<file path="src/rtl/sync_fifo_param.sv">
// Parametrised single-clock FIFO: power-of-two depth, exact occupancy,
// programmable almost-full/almost-empty thresholds, sticky error flags and
// a selectable first-word-fall-through read mode.
module sync_fifo_param #(
   parameter int WIDTH    = 8,
   parameter int DEPTH    = 16,
   parameter int AF_LEVEL = 14,
   parameter int AE_LEVEL = 2,
   parameter int FWFT     = 0
) (
   input  logic                       clk,
   input  logic                       reset,
   input  logic                       wr_en,
   input  logic [WIDTH-1:0]           din,
   input  logic                       rd_en,
   output logic [WIDTH-1:0]           dout,
   output logic                       valid,
   output logic                       full,
   output logic                       empty,
   output logic                       almost_full,
   output logic                       almost_empty,
   output logic [$clog2(DEPTH):0]     count,
   output logic                       overflow,
   output logic                       underflow,
   input  logic                       clr_err
);

   localparam int AW = $clog2(DEPTH);
   localparam int CW = AW + 1;

   localparam logic [CW-1:0] FULL_CNT = CW'(DEPTH);
   localparam logic [CW-1:0] AF_CNT   = CW'(AF_LEVEL);
   localparam logic [CW-1:0] AE_CNT   = CW'(AE_LEVEL);

   logic [WIDTH-1:0] mem [DEPTH];
   logic [AW-1:0]    wr_ptr;
   logic [AW-1:0]    rd_ptr;
   logic [CW-1:0]    occ;
   logic             rd_ok;
   logic             wr_ok;

   // Status flags are decoded from the registered occupancy only.
   always_comb begin
      full         = (occ == FULL_CNT);
      empty        = (occ == '0);
      almost_full  = (occ >= AF_CNT);
      almost_empty = (occ <= AE_CNT);
      count        = occ;
   end

   // Accept logic: a write at full is allowed when a read frees a slot in the same cycle.
   always_comb begin
      rd_ok = rd_en && !empty;
      wr_ok = wr_en && (!full || rd_ok);
   end

   // Storage array; contents are intentionally not reset.
   always_ff @(posedge clk) begin
      if (!reset && wr_ok) begin
         mem[wr_ptr] <= din;
      end
   end

   // Pointers wrap naturally at DEPTH because DEPTH is a power of two.
   always_ff @(posedge clk) begin
      if (reset) begin
         wr_ptr <= '0;
         rd_ptr <= '0;
      end else begin
         if (wr_ok) wr_ptr <= wr_ptr + 1'b1;
         if (rd_ok) rd_ptr <= rd_ptr + 1'b1;
      end
   end

   // Occupancy counter: simultaneous accepted read and write leave it unchanged.
   always_ff @(posedge clk) begin
      if (reset) begin
         occ <= '0;
      end else begin
         case ({wr_ok, rd_ok})
            2'b10:   occ <= occ + 1'b1;
            2'b01:   occ <= occ - 1'b1;
            default: occ <= occ;
         endcase
      end
   end

   // Sticky error flags; a new error in the same cycle as clr_err wins.
   always_ff @(posedge clk) begin
      if (reset) begin
         overflow  <= 1'b0;
         underflow <= 1'b0;
      end else begin
         if (wr_en && !wr_ok)  overflow <= 1'b1;
         else if (clr_err)     overflow <= 1'b0;
         if (rd_en && !rd_ok)  underflow <= 1'b1;
         else if (clr_err)     underflow <= 1'b0;
      end
   end

   generate
      if (FWFT == 0) begin : g_std
         logic [WIDTH-1:0] dout_q;
         logic             valid_q;

         // Registered read: data appears one cycle after an accepted read, valid pulses once.
         always_ff @(posedge clk) begin
            if (reset) begin
               dout_q  <= '0;
               valid_q <= 1'b0;
            end else begin
               valid_q <= rd_ok;
               if (rd_ok) dout_q <= mem[rd_ptr];
            end
         end

         assign dout  = dout_q;
         assign valid = valid_q;
      end else begin : g_fwft
         // Head word is always presented; rd_en acts as the pop acknowledge.
         assign dout  = mem[rd_ptr];
         assign valid = !empty;
      end
   endgenerate

endmodule

</file>
<file path="config.mk">
export PLATFORM = asap7
export DESIGN_NAME = sync_fifo_param
export DESIGN_NICKNAME = d
export VERILOG_FILES = /design/src/rtl/sync_fifo_param.sv
export SDC_FILE = /design/constraint.sdc
export NUM_CORES = 1
export LEC_CHECK = 0
export CAP_MARGIN = 20
export CORE_ASPECT_RATIO = 0.6
export CORE_MARGIN = 3
export CORE_UTILIZATION = 55
export CORNER = WC
export DETAILED_ROUTE_END_ITERATION = 16
export DONT_BUFFER_PORTS = 1
export PLACE_DENSITY = 0.73
export SLEW_MARGIN = 0
export SYNTH_ARGS = -nofsm -noshare
export SYNTH_HDL_FRONTEND = slang
export SYNTH_SLANG_ARGS = --single-unit
</file>
<file path="constraint.sdc">
# times in ps, capacitances in fF
create_clock -name clk -period 1340 [get_ports clk]
set_input_delay 268 -clock clk [delete_from_list [all_inputs] [get_ports clk]]
set_output_delay 268 -clock clk [all_outputs]
set_load 0.5 [all_outputs]
</file>
**Word level (Yosys, flattened, before mapping)**

Memory sizes are Yosys's and may differ from the RTL's. A register that Yosys moved wholly into a read port is not among the register bits.
Index checks and enable logic that the tools add are counted.

- Output and inout port bits: 20
- Bits in registers: 16
- Bits of input ports: 13
- Bits in writable memories: 128
- Memories: 1

- Eq/ne operators: 3
- Reduce and logical (&&, ||, !) cells: 15
- Add/sub/neg operators: 4
- Mux-type cells: 6
- $lt $le $gt $ge: 2

Memory list:

| memory | depth | bits a word | rd ports | clocked after memory_dff | write ports | RTL line | text |
|---|---|---|---|---|---|---|---|
| mem | 16 | 8 | 1 | 1 | 1 | 35 | `logic [WIDTH-1:0] mem [DEPTH];` |

Operators by type and width:

| kind | count |
|---|---|
| one-hot mux 5 bit (2 select lines) | 1 |
| adder 4 x 1 -> 4 bit, second input constant | 2 |
| nonzero test 2 bit | 3 |
| adder 5 x 1 -> 5 bit, second input constant | 1 |
| equality test 5 bit, second input constant | 1 |
| >= comparator 5 x 4 -> 1 bit, second input constant | 1 |
| <= comparator 5 x 2 -> 1 bit, second input constant | 1 |
| logical AND 1 bit | 5 |
| zero test 1 bit | 5 |
| zero test 5 bit | 1 |
| two-way mux 1 bit | 5 |
| subtractor 5 x 1 -> 5 bit, second input constant | 1 |
| equality test 2 x 1 -> 1 bit, second input constant | 1 |
| equality test 2 bit, second input constant | 1 |
| logical OR 1 bit | 1 |

**Depth between registers and ports, before layout**

Gate-level depths: netlist of run 1.

- Depth in word-level cells: 8
- Gate-level depth with buffers: 12

**Worst setup path before layout of run 1**

No wires, ideal clock.

- Path type: input to register
- Start: in rd_en
- End: reg occ[3] (netlist: count[3])
- Arrival time: 658.3 ps
- Data required time: 1312.4 ps
- Path slack: 654.1 ps
- Cell stages on the path: 11
- Buffers on the path: 0
- Path through: INVx1 OR3x2 INVx3 FAx1 INVx1 FAx1 INVx1 OA21x2 AO32x1 XNOR2x2 AND2x4

- Word-level cells in the longest chain between the ends: 5

Ends and longest elaborated chain:

| element | RTL line | text |
|---|---|---|
| start: declaration | 15 | `input logic rd_en,` |
| logical AND 1 bit (*) | 53 | `rd_ok = rd_en && !empty;` |
| logical OR 1 bit | 54 | `wr_ok = wr_en && (!full \|\| rd_ok);` |
| logical AND 1 bit | 54 |  |
| equality test 2 x 1 -> 1 bit / equality test 2 bit (equally long branches) | 80 | `case ({wr_ok, rd_ok})` |
| one-hot mux 5 bit (2 select lines) / nonzero test 2 bit (equally long branches) | -- |  |
| end signal: assignment | 81 | `2'b10: occ <= occ + 1'b1;` |
| end signal: assignment | 82 | `2'b01: occ <= occ - 1'b1;` |
| end: declaration | 38 | `logic [CW-1:0] occ;` |

Every way passes the cells marked *; elsewhere a longest branch is shown, timed or not.
A chain may end at the register's enable or synchronous reset.

**Worst setup path in the final report of run 1**

- Start: reg occ[2] (netlist: count[2])
- End: out full

- Word-level cells in the longest chain between the ends: 1

Ends and longest elaborated chain:

| element | RTL line | text |
|---|---|---|
| equality test 5 bit | 44 | `full = (occ == FULL_CNT);` |
| end: declaration | 18 | `output logic full,` |

No other way between the ends.

==> out/metrics.csv, run 1 <==
stage;metric;value;unit
synthesis;synth_warnings;1;
worst_setup_path;worst_ep_arrival_time;373;ps
clocking;post-cts-setup-buffer-count;0;
placed_design;cell_area_reported_after_detailed_placement;103.1;um2
clocking;numCtsBuffers;17;
clocking;clock_tree.htree_level_count;4;
sta;drv_slew;0;
global_routing;grt_first_pass_wirelength;3323;um
power_and_ir_drop;cellPowerDensity;3335;nW/um2
synthesis;asyncSetResetFlopFracSynth;0;%
worst_setup_path;critical_path.top_delay_family;simple AND/OR/NAND/NOR gates;
placed_design;numPortBuffers;0;
worst_setup_path;crit_chain;AND4x2 > AND2x2;
synthesis;post_synth_top_flop;DFFHQNx1_ASAP7_75t_R;
worst_setup_path;critPathSlowestCell;DFFHQNx1_ASAP7_75t_R;
synthesis;synth.ff_latch_count;152;
floorplan;placementRows;39;
min_path;holdCritStartpoint;mem[9][0];
clocking;cts-root-to-sink-buffers;2;
sta;rsz0062_at_grt;no;
worst_setup_path;worst-r2r-cell-count;6;
sta;setup_viol_count_final;0;
worst_setup_path;worstSetupStartpointType;flop;
worst_setup_path;crit_required;1072;ps
worst_setup_path;end_kind;output port;
floorplan;floorplan.die_area;410.1;um2
detailed_routing;detail_route.vias_per_cell;8.110;
sta;fmax;1.561;GHz
layout;diodes;0;
sta;finalCritPeriodShare;47.81;%
placed_design;gp_routability_congestion;0.5693;
synthesis;post-synth-top-area-fraction;40.46;%
floorplan;core_area;191.1;um2
synthesis;post-synth-top-area-cell;DFFHQNx1_ASAP7_75t_R;
power_and_ir_drop;vdd.ir_drop.worst;1.563;mV
synthesis;syn_area_per_cell;0.1326;um2
floorplan;io_pins;33;
power_and_ir_drop;totalPowerFinal;0.3644;mW
clocking;cts_tree;built;
sta;final.setup.tns;0;ps
synthesis;postSynthCellCount;826;
clocking;clk_latency;126;ps
layout;final_area;109.3;um2
sta;slew_headroom;16.97;%
outcome;run_status;completed;
min_path;whs_path_depth;1;
floorplan;dieHeight;16.93;um
layout;nNetsFinal;779;
sta;final_critical_path_setup_slack;699.3;ps
layout;number_of_filler_instances_in_the_final_layout;948;
global_routing;globalRoute.totalOverflow;0;
floorplan;initial_core_util;57.34;%
worst_setup_path;ff2ff_setup_slack;722;ps
sta;setup_clock_skew_after_layout;8.747;ps
worst_setup_path;worst_r2r_endpoint;dout[4];
synthesis;synth_area_leaders;DFFHQNx1_ASAP7_75t_R (40%), NAND2x1_ASAP7_75t_R (11%), OA21x2_ASAP7_75t_R (7.3%), OA211x2_ASAP7_75t_R (4.6%), AO21x1_ASAP7_75t_R (4.4%);
layout;layout-drive-gt1-share;30.24;%
synthesis;synth_fp_nets;841;
detailed_routing;routed_wl;2185;um
worst_setup_path;setup.worst_path.class;flop to output port;
layout;layout_area_overhead;-0.2528;%
synthesis;synth.yosys.seq_area_share;40.46;%
clocking;post_cts.resized_instances;0;
floorplan;die_width;24.22;um
placed_design;dp_hpwl;1502;um
clocking;cts_root_buffer;BUFx4_ASAP7_75t_R;
detailed_routing;vias;6934;
clocking;cts.hold.buffers_added;0;
detailed_routing;detailedRoute.firstPassIterationCount;4;
clocking;clock_sinks;152;
worst_setup_path;cp.buffers_inverters;0;
synthesis;ys_types;38;
placed_design;pre_cts_slack;618.4;ps
detailed_routing;avgRoutedWirePerCell;2.556;um
global_routing;grt_start_max_net_pins;71;
detailed_routing;drt.antenna.violating_nets;0;
global_routing;track_usage;6.357;%
global_routing;via_count_of_the_first_global_routing_pass;6067;
clocking;cts.reportedPaths.clkPinSlew;27;ps
worst_setup_path;worst-path-max-fanout;8;
power_and_ir_drop;cellLeakagePower;1307;nW
worst_setup_path;path_depth;2;
min_path;min_delay_worst_endpoint;mem[9][0];
sta;timing.final.hold_violations;0;
detailed_routing;drt-initial-drc-count;197;
sta;worst_margin_slew;265.7;ps
layout;post-route-util;57.20;%
synthesis;post_synth_instance_area;109.6;um2
sta;timing.final.crit_period;640.7;ps
worst_setup_path;critical_path.max_stage_delay;121;ps
worst_setup_path;r2r_start;rd_ptr[0];
min_path;holdCritPathClass;flop to flop;
flow_run;max_cap_violations;0;
detailed_routing;detail_route.drc_violations;0;
[where the power goes]
part           internal, mW  leakage, nW  switching (mW)
Combinational        0.0547          713          0.0498
Sequential            0.138          483          0.0170
Clock                0.0576          111          0.0463
Total                 0.250         1310           0.113
[layout make-up]
type / instances / area (um2) / share of cell area (%)
clock buffer: 19 / 4.243 / 3.883
clock inverter: 13 / 1.925 / 1.761
inverter: 70 / 3.120 / 2.855
multi-input combinational: 519 / 53.03 / 48.53
sequential: 152 / 44.35 / 40.59
tap: 78 / 2.274 / 2.081
timing repair buffer: 4 / 0.3353 / 0.3069
[cell usage in the layout, fill, tap and decap left out, drive strengths merged]
| master | count |
|---|---|
| AND2 | 50 |
| AND3 | 13 |
| AND4 | 5 |
| AND5 | 1 |
| AO21 | 55 |
| AO221 | 7 |
| AO31 | 1 |
| AO32 | 3 |
| AOI21 | 2 |
| AOI221 | 14 |
| BUF | 23 |
| CKINVDC | 3 |
| DFFHQN | 152 |
| FA | 2 |
| INV | 80 |
| NAND2 | 144 |
| NAND3 | 1 |
| NOR2 | 17 |
| OA21 | 78 |
| OA211 | 43 |
| OA22 | 1 |
| OAI21 | 34 |
| OR2 | 3 |
| OR3 | 23 |
| OR4 | 15 |
| OR5 | 1 |
| XNOR2 | 6 |
[routing by layer]
metal | up-vias | global-route usage, % | wire length (um)
M3 | 448 | 11.30 | 950
M7 | - | 0 | 0
M6 | 0 | 0 | 0
M5 | 0 | 1.550 | 63
M4 | 68 | 3.327 | 312
M1 | 2620 | - | -
M2 | 3798 | 14.91 | 858
[worst max-delay path by stage]
stage	startpoint	end	slack, ps
after floorplan	rd_en	count[3]	654
after global placement	rd_en	count[3]	634
after detailed placement	rd_en	count[3]	618
after CTS	count[2]	full	699
after global routing	count[2]	full	686
final	count[2]	full	699
[stage by stage]
stage | cells | hold slack (ps)
2_1_floorplan | 826 | 74.01
3_3_place_gp | 823 | 75.64
3_5_place_dp | 823 | 76.54
4_1_cts | 855 | 76.65
5_1_grt | 855 | 77.69
6_report | 855 | 76.00
[cell families after synthesis]
logic type,share of synthesized area [%]
simple gates,22.88
flops,40.46
buf+inv,11.14
fa+ha+maj,0.3726
compound gates,24.27
xor+xnor,0.8784
[synth_stat cells, types with 2 or more instances]
cell type	count
BUFx6f_ASAP7_75t_R	20
NOR2x1_ASAP7_75t_R	17
DFFHQNx1_ASAP7_75t_R	152
NAND2x2_ASAP7_75t_R	8
OR3x1_ASAP7_75t_R	22
AO32x1_ASAP7_75t_R	3
AO21x1_ASAP7_75t_R	55
AO221x1_ASAP7_75t_R	7
BUFx4f_ASAP7_75t_R	4
OA211x2_ASAP7_75t_R	43
OR2x2_ASAP7_75t_R	3
AND2x2_ASAP7_75t_R	49
BUFx12f_ASAP7_75t_R	5
XNOR2x2_ASAP7_75t_R	6
AOI21x1_ASAP7_75t_R	2
FAx1_ASAP7_75t_R	2
OA21x2_ASAP7_75t_R	78
AND3x1_ASAP7_75t_R	12
NAND2x1_ASAP7_75t_R	136
OR4x1_ASAP7_75t_R	14
INVx1_ASAP7_75t_R	67
BUFx3_ASAP7_75t_R	21
AOI221x1_ASAP7_75t_R	14
BUFx2_ASAP7_75t_R	35
INVx2_ASAP7_75t_R	2
AND4x1_ASAP7_75t_R	4
OAI21x1_ASAP7_75t_R	34
[sequential cells by signal, summed over array words and instances, names as in the netlist]
| signal | flops |
|---|---|
| underflow | 1 |
| dout | 8 |
| wr_ptr | 4 |
| mem | 128 |
| rd_ptr | 4 |
| overflow | 1 |
| valid | 1 |
| count | 5 |
No activity file was read; power rests on OpenSTA's default activity.
==> run 2: changes to the inputs <==
clock period = 630 ps   (was 1340 ps; I/O delays follow)
==> out/metrics.csv, run 2 (synthesis results as in run 1) <==
stage;metric;value;unit
worst_setup_path;worst-path-max-fanout;6;
floorplan;placementRows;39;
layout;layout_area_overhead;-0.06663;%
floorplan;dieHeight;16.93;um
min_path;holdCritPathClass;input port to flop;
power_and_ir_drop;cellPowerDensity;7088;nW/um2
sta;setup_viol_count_final;0;
min_path;holdCritStartpoint;din[1];
clocking;cts_tree;built;
clocking;cts.reportedPaths.clkPinSlew;24;ps
detailed_routing;detail_route.drc_violations;0;
sta;drv_slew;0;
sta;slew_headroom;18.16;%
layout;leading_cell_type_in_the_layout_fill_and_taps_excluded;DFFHQNx1_ASAP7_75t_R;
sta;timing.final.crit_period;571.1;ps
layout;final_cell_mix;DFFHQNx1_ASAP7_75t_R (151), NAND2x1_ASAP7_75t_R (136), OA21x2_ASAP7_75t_R (78), INVx1_ASAP7_75t_R (67), AO21x1_ASAP7_75t_R (55);
detailed_routing;drt.antenna.violating_nets;0;
floorplan;core_area;191.1;um2
clocking;clock_tree.htree_level_count;4;
layout;largest_register_ff_count;128;
layout;register_with_the_most_flip_flops;mem;
detailed_routing;avgRoutedWirePerCell;2.502;um
worst_setup_path;end_kind;flop;
detailed_routing;detailedRoute.firstPassIterationCount;4;
layout;layout-drive-gt1-share;30.96;%
floorplan;initial_core_util;57.34;%
power_and_ir_drop;totalPowerFinal;0.7760;mW
floorplan;die_width;24.22;um
sta;setup_clock_skew_after_layout;8.094;ps
clocking;cts_root_buffer;BUFx4_ASAP7_75t_R;
min_path;min_delay_worst_endpoint;mem[6][1];
clocking;post-cts-setup-buffer-count;0;
placed_design;gp_routability_congestion;0.5667;
outcome;run_status;completed;
clocking;clock_sinks;152;
flow_run;max_cap_violations;0;
detailed_routing;vias;6862;
global_routing;track_usage;6.287;%
clocking;clk_latency;126;ps
min_path;whs_path_depth;2;
floorplan;io_pins;33;
sta;timing.final.hold_violations;0;
clocking;cts-root-to-sink-buffers;2;
worst_setup_path;setup.worst_path.class;flop to flop;
clocking;numCtsBuffers;17;
detailed_routing;drt-initial-drc-count;179;
clocking;cts.hold.buffers_added;0;
layout;diodes;0;
detailed_routing;detail_route.vias_per_cell;7.951;
worst_setup_path;worst_r2r_endpoint;count[3];
global_routing;via_count_of_the_first_global_routing_pass;6087;
global_routing;globalRoute.totalOverflow;0;
floorplan;floorplan.die_area;410.1;um2
worst_setup_path;worst-r2r-cell-count;11;
sta;finalCritPeriodShare;90.64;%
worst_setup_path;crit_required;738;ps
worst_setup_path;worst_ep_arrival_time;679;ps
power_and_ir_drop;vdd.ir_drop.worst;3.176;mV
placed_design;numPortBuffers;0;
sta;rsz0062_at_grt;no;
power_and_ir_drop;cellLeakagePower;1325;nW
layout;nNetsFinal;789;
layout;post-route-util;57.30;%
placed_design;dp_hpwl;1501;um
sta;final.setup.tns;0;ps
sta;worst_margin_slew;261.9;ps
detailed_routing;routed_wl;2159;um
worst_setup_path;ff2ff_setup_slack;59;ps
worst_setup_path;r2r_start;count[1];
global_routing;grt_start_max_net_pins;50;
clocking;post_cts.resized_instances;0;
worst_setup_path;worstSetupStartpointType;flop;
global_routing;grt_first_pass_wirelength;3284;um
sta;fmax;1.751;GHz
[run 2: cell count changes in the layout (fill, tap and decap cells not counted), sizes merged]
| cell | previous run | this run |
|---|---|---|
| BUF | 23 | 41 |
| INV | 80 | 73 |
| CKINVDC | 3 | 0 |
[run 2: worst max path at each step]
| stage | start | cells after the start | endpoint | slack, ps |
|---|---|---|---|---|
| 2_1_floorplan | rd_en | 11 | count[3] | 86 |
| 5_1_grt | count[4] | 11 | count[3] | 46 |
| 4_1_cts | count[1] | 11 | count[3] | 60 |
| 6_report | count[1] | 11 | count[3] | 59 |
| 3_3_place_gp | count[1] | 11 | count[3] | 74 |
| 3_5_place_dp | count[1] | 11 | count[3] | 55 |
[run 2: layer usage]
metal | vias to the layer above | part of all wire [%] | track usage (%) | routed length, um
M1 | 2638 | - | - | -
M2 | 3731 | 41 | 15.44 | 883
M3 | 448 | 43 | 11.15 | 935
M4 | 45 | 14 | 2.636 | 294
M5 | 0 | 2.1 | 1.433 | 46
M6 | 0 | 0 | 0 | 0
M7 | - | 0 | 0 | 0
[run 2: report_power, final]
group	total [mW]	switching, mW	internal, mW
registers	0.326	0.0320	0.293
logic	0.230	0.110	0.119
clock network	0.221	0.0823	0.138
[run 2: worst max-delay path: stages (launching register included)]
cell and delay [ps]:
DFFHQNx1_ASAP7_75t_R 106, AND5x2_ASAP7_75t_R 80, OR3x2_ASAP7_75t_R 47, INVx3_ASAP7_75t_R 21, FAx1_ASAP7_75t_R 49, INVx1_ASAP7_75t_R 35
FAx1_ASAP7_75t_R 43, INVx1_ASAP7_75t_R 22, OA21x2_ASAP7_75t_R 29, AO32x1_ASAP7_75t_R 48, XNOR2x2_ASAP7_75t_R 46, AND2x4_ASAP7_75t_R 27
[run 2: cell type report]
class                   count  area (um2)
clock buffers              27       5.336
clock inverters             3      0.2187
fillers                   916       81.58
inverters                  70       3.120
multi-input cells         519       53.03
flip-flops and latches    152       44.35
well taps                  78       2.274
repair buffers             14       1.152
[run 2: per-stage QoR]
stage               hold slack, ps  cells  setup WS (ps)  cell area, um2
floorplan                    74.01    826          86.09           109.6
finish                       7.927    863          58.94           109.5
detailed placement           76.37    831          54.86           103.8
CTS                          5.644    861          59.72           109.3
global route                0.7342    863          45.98           109.5
global placement             75.82    831          73.81           103.8
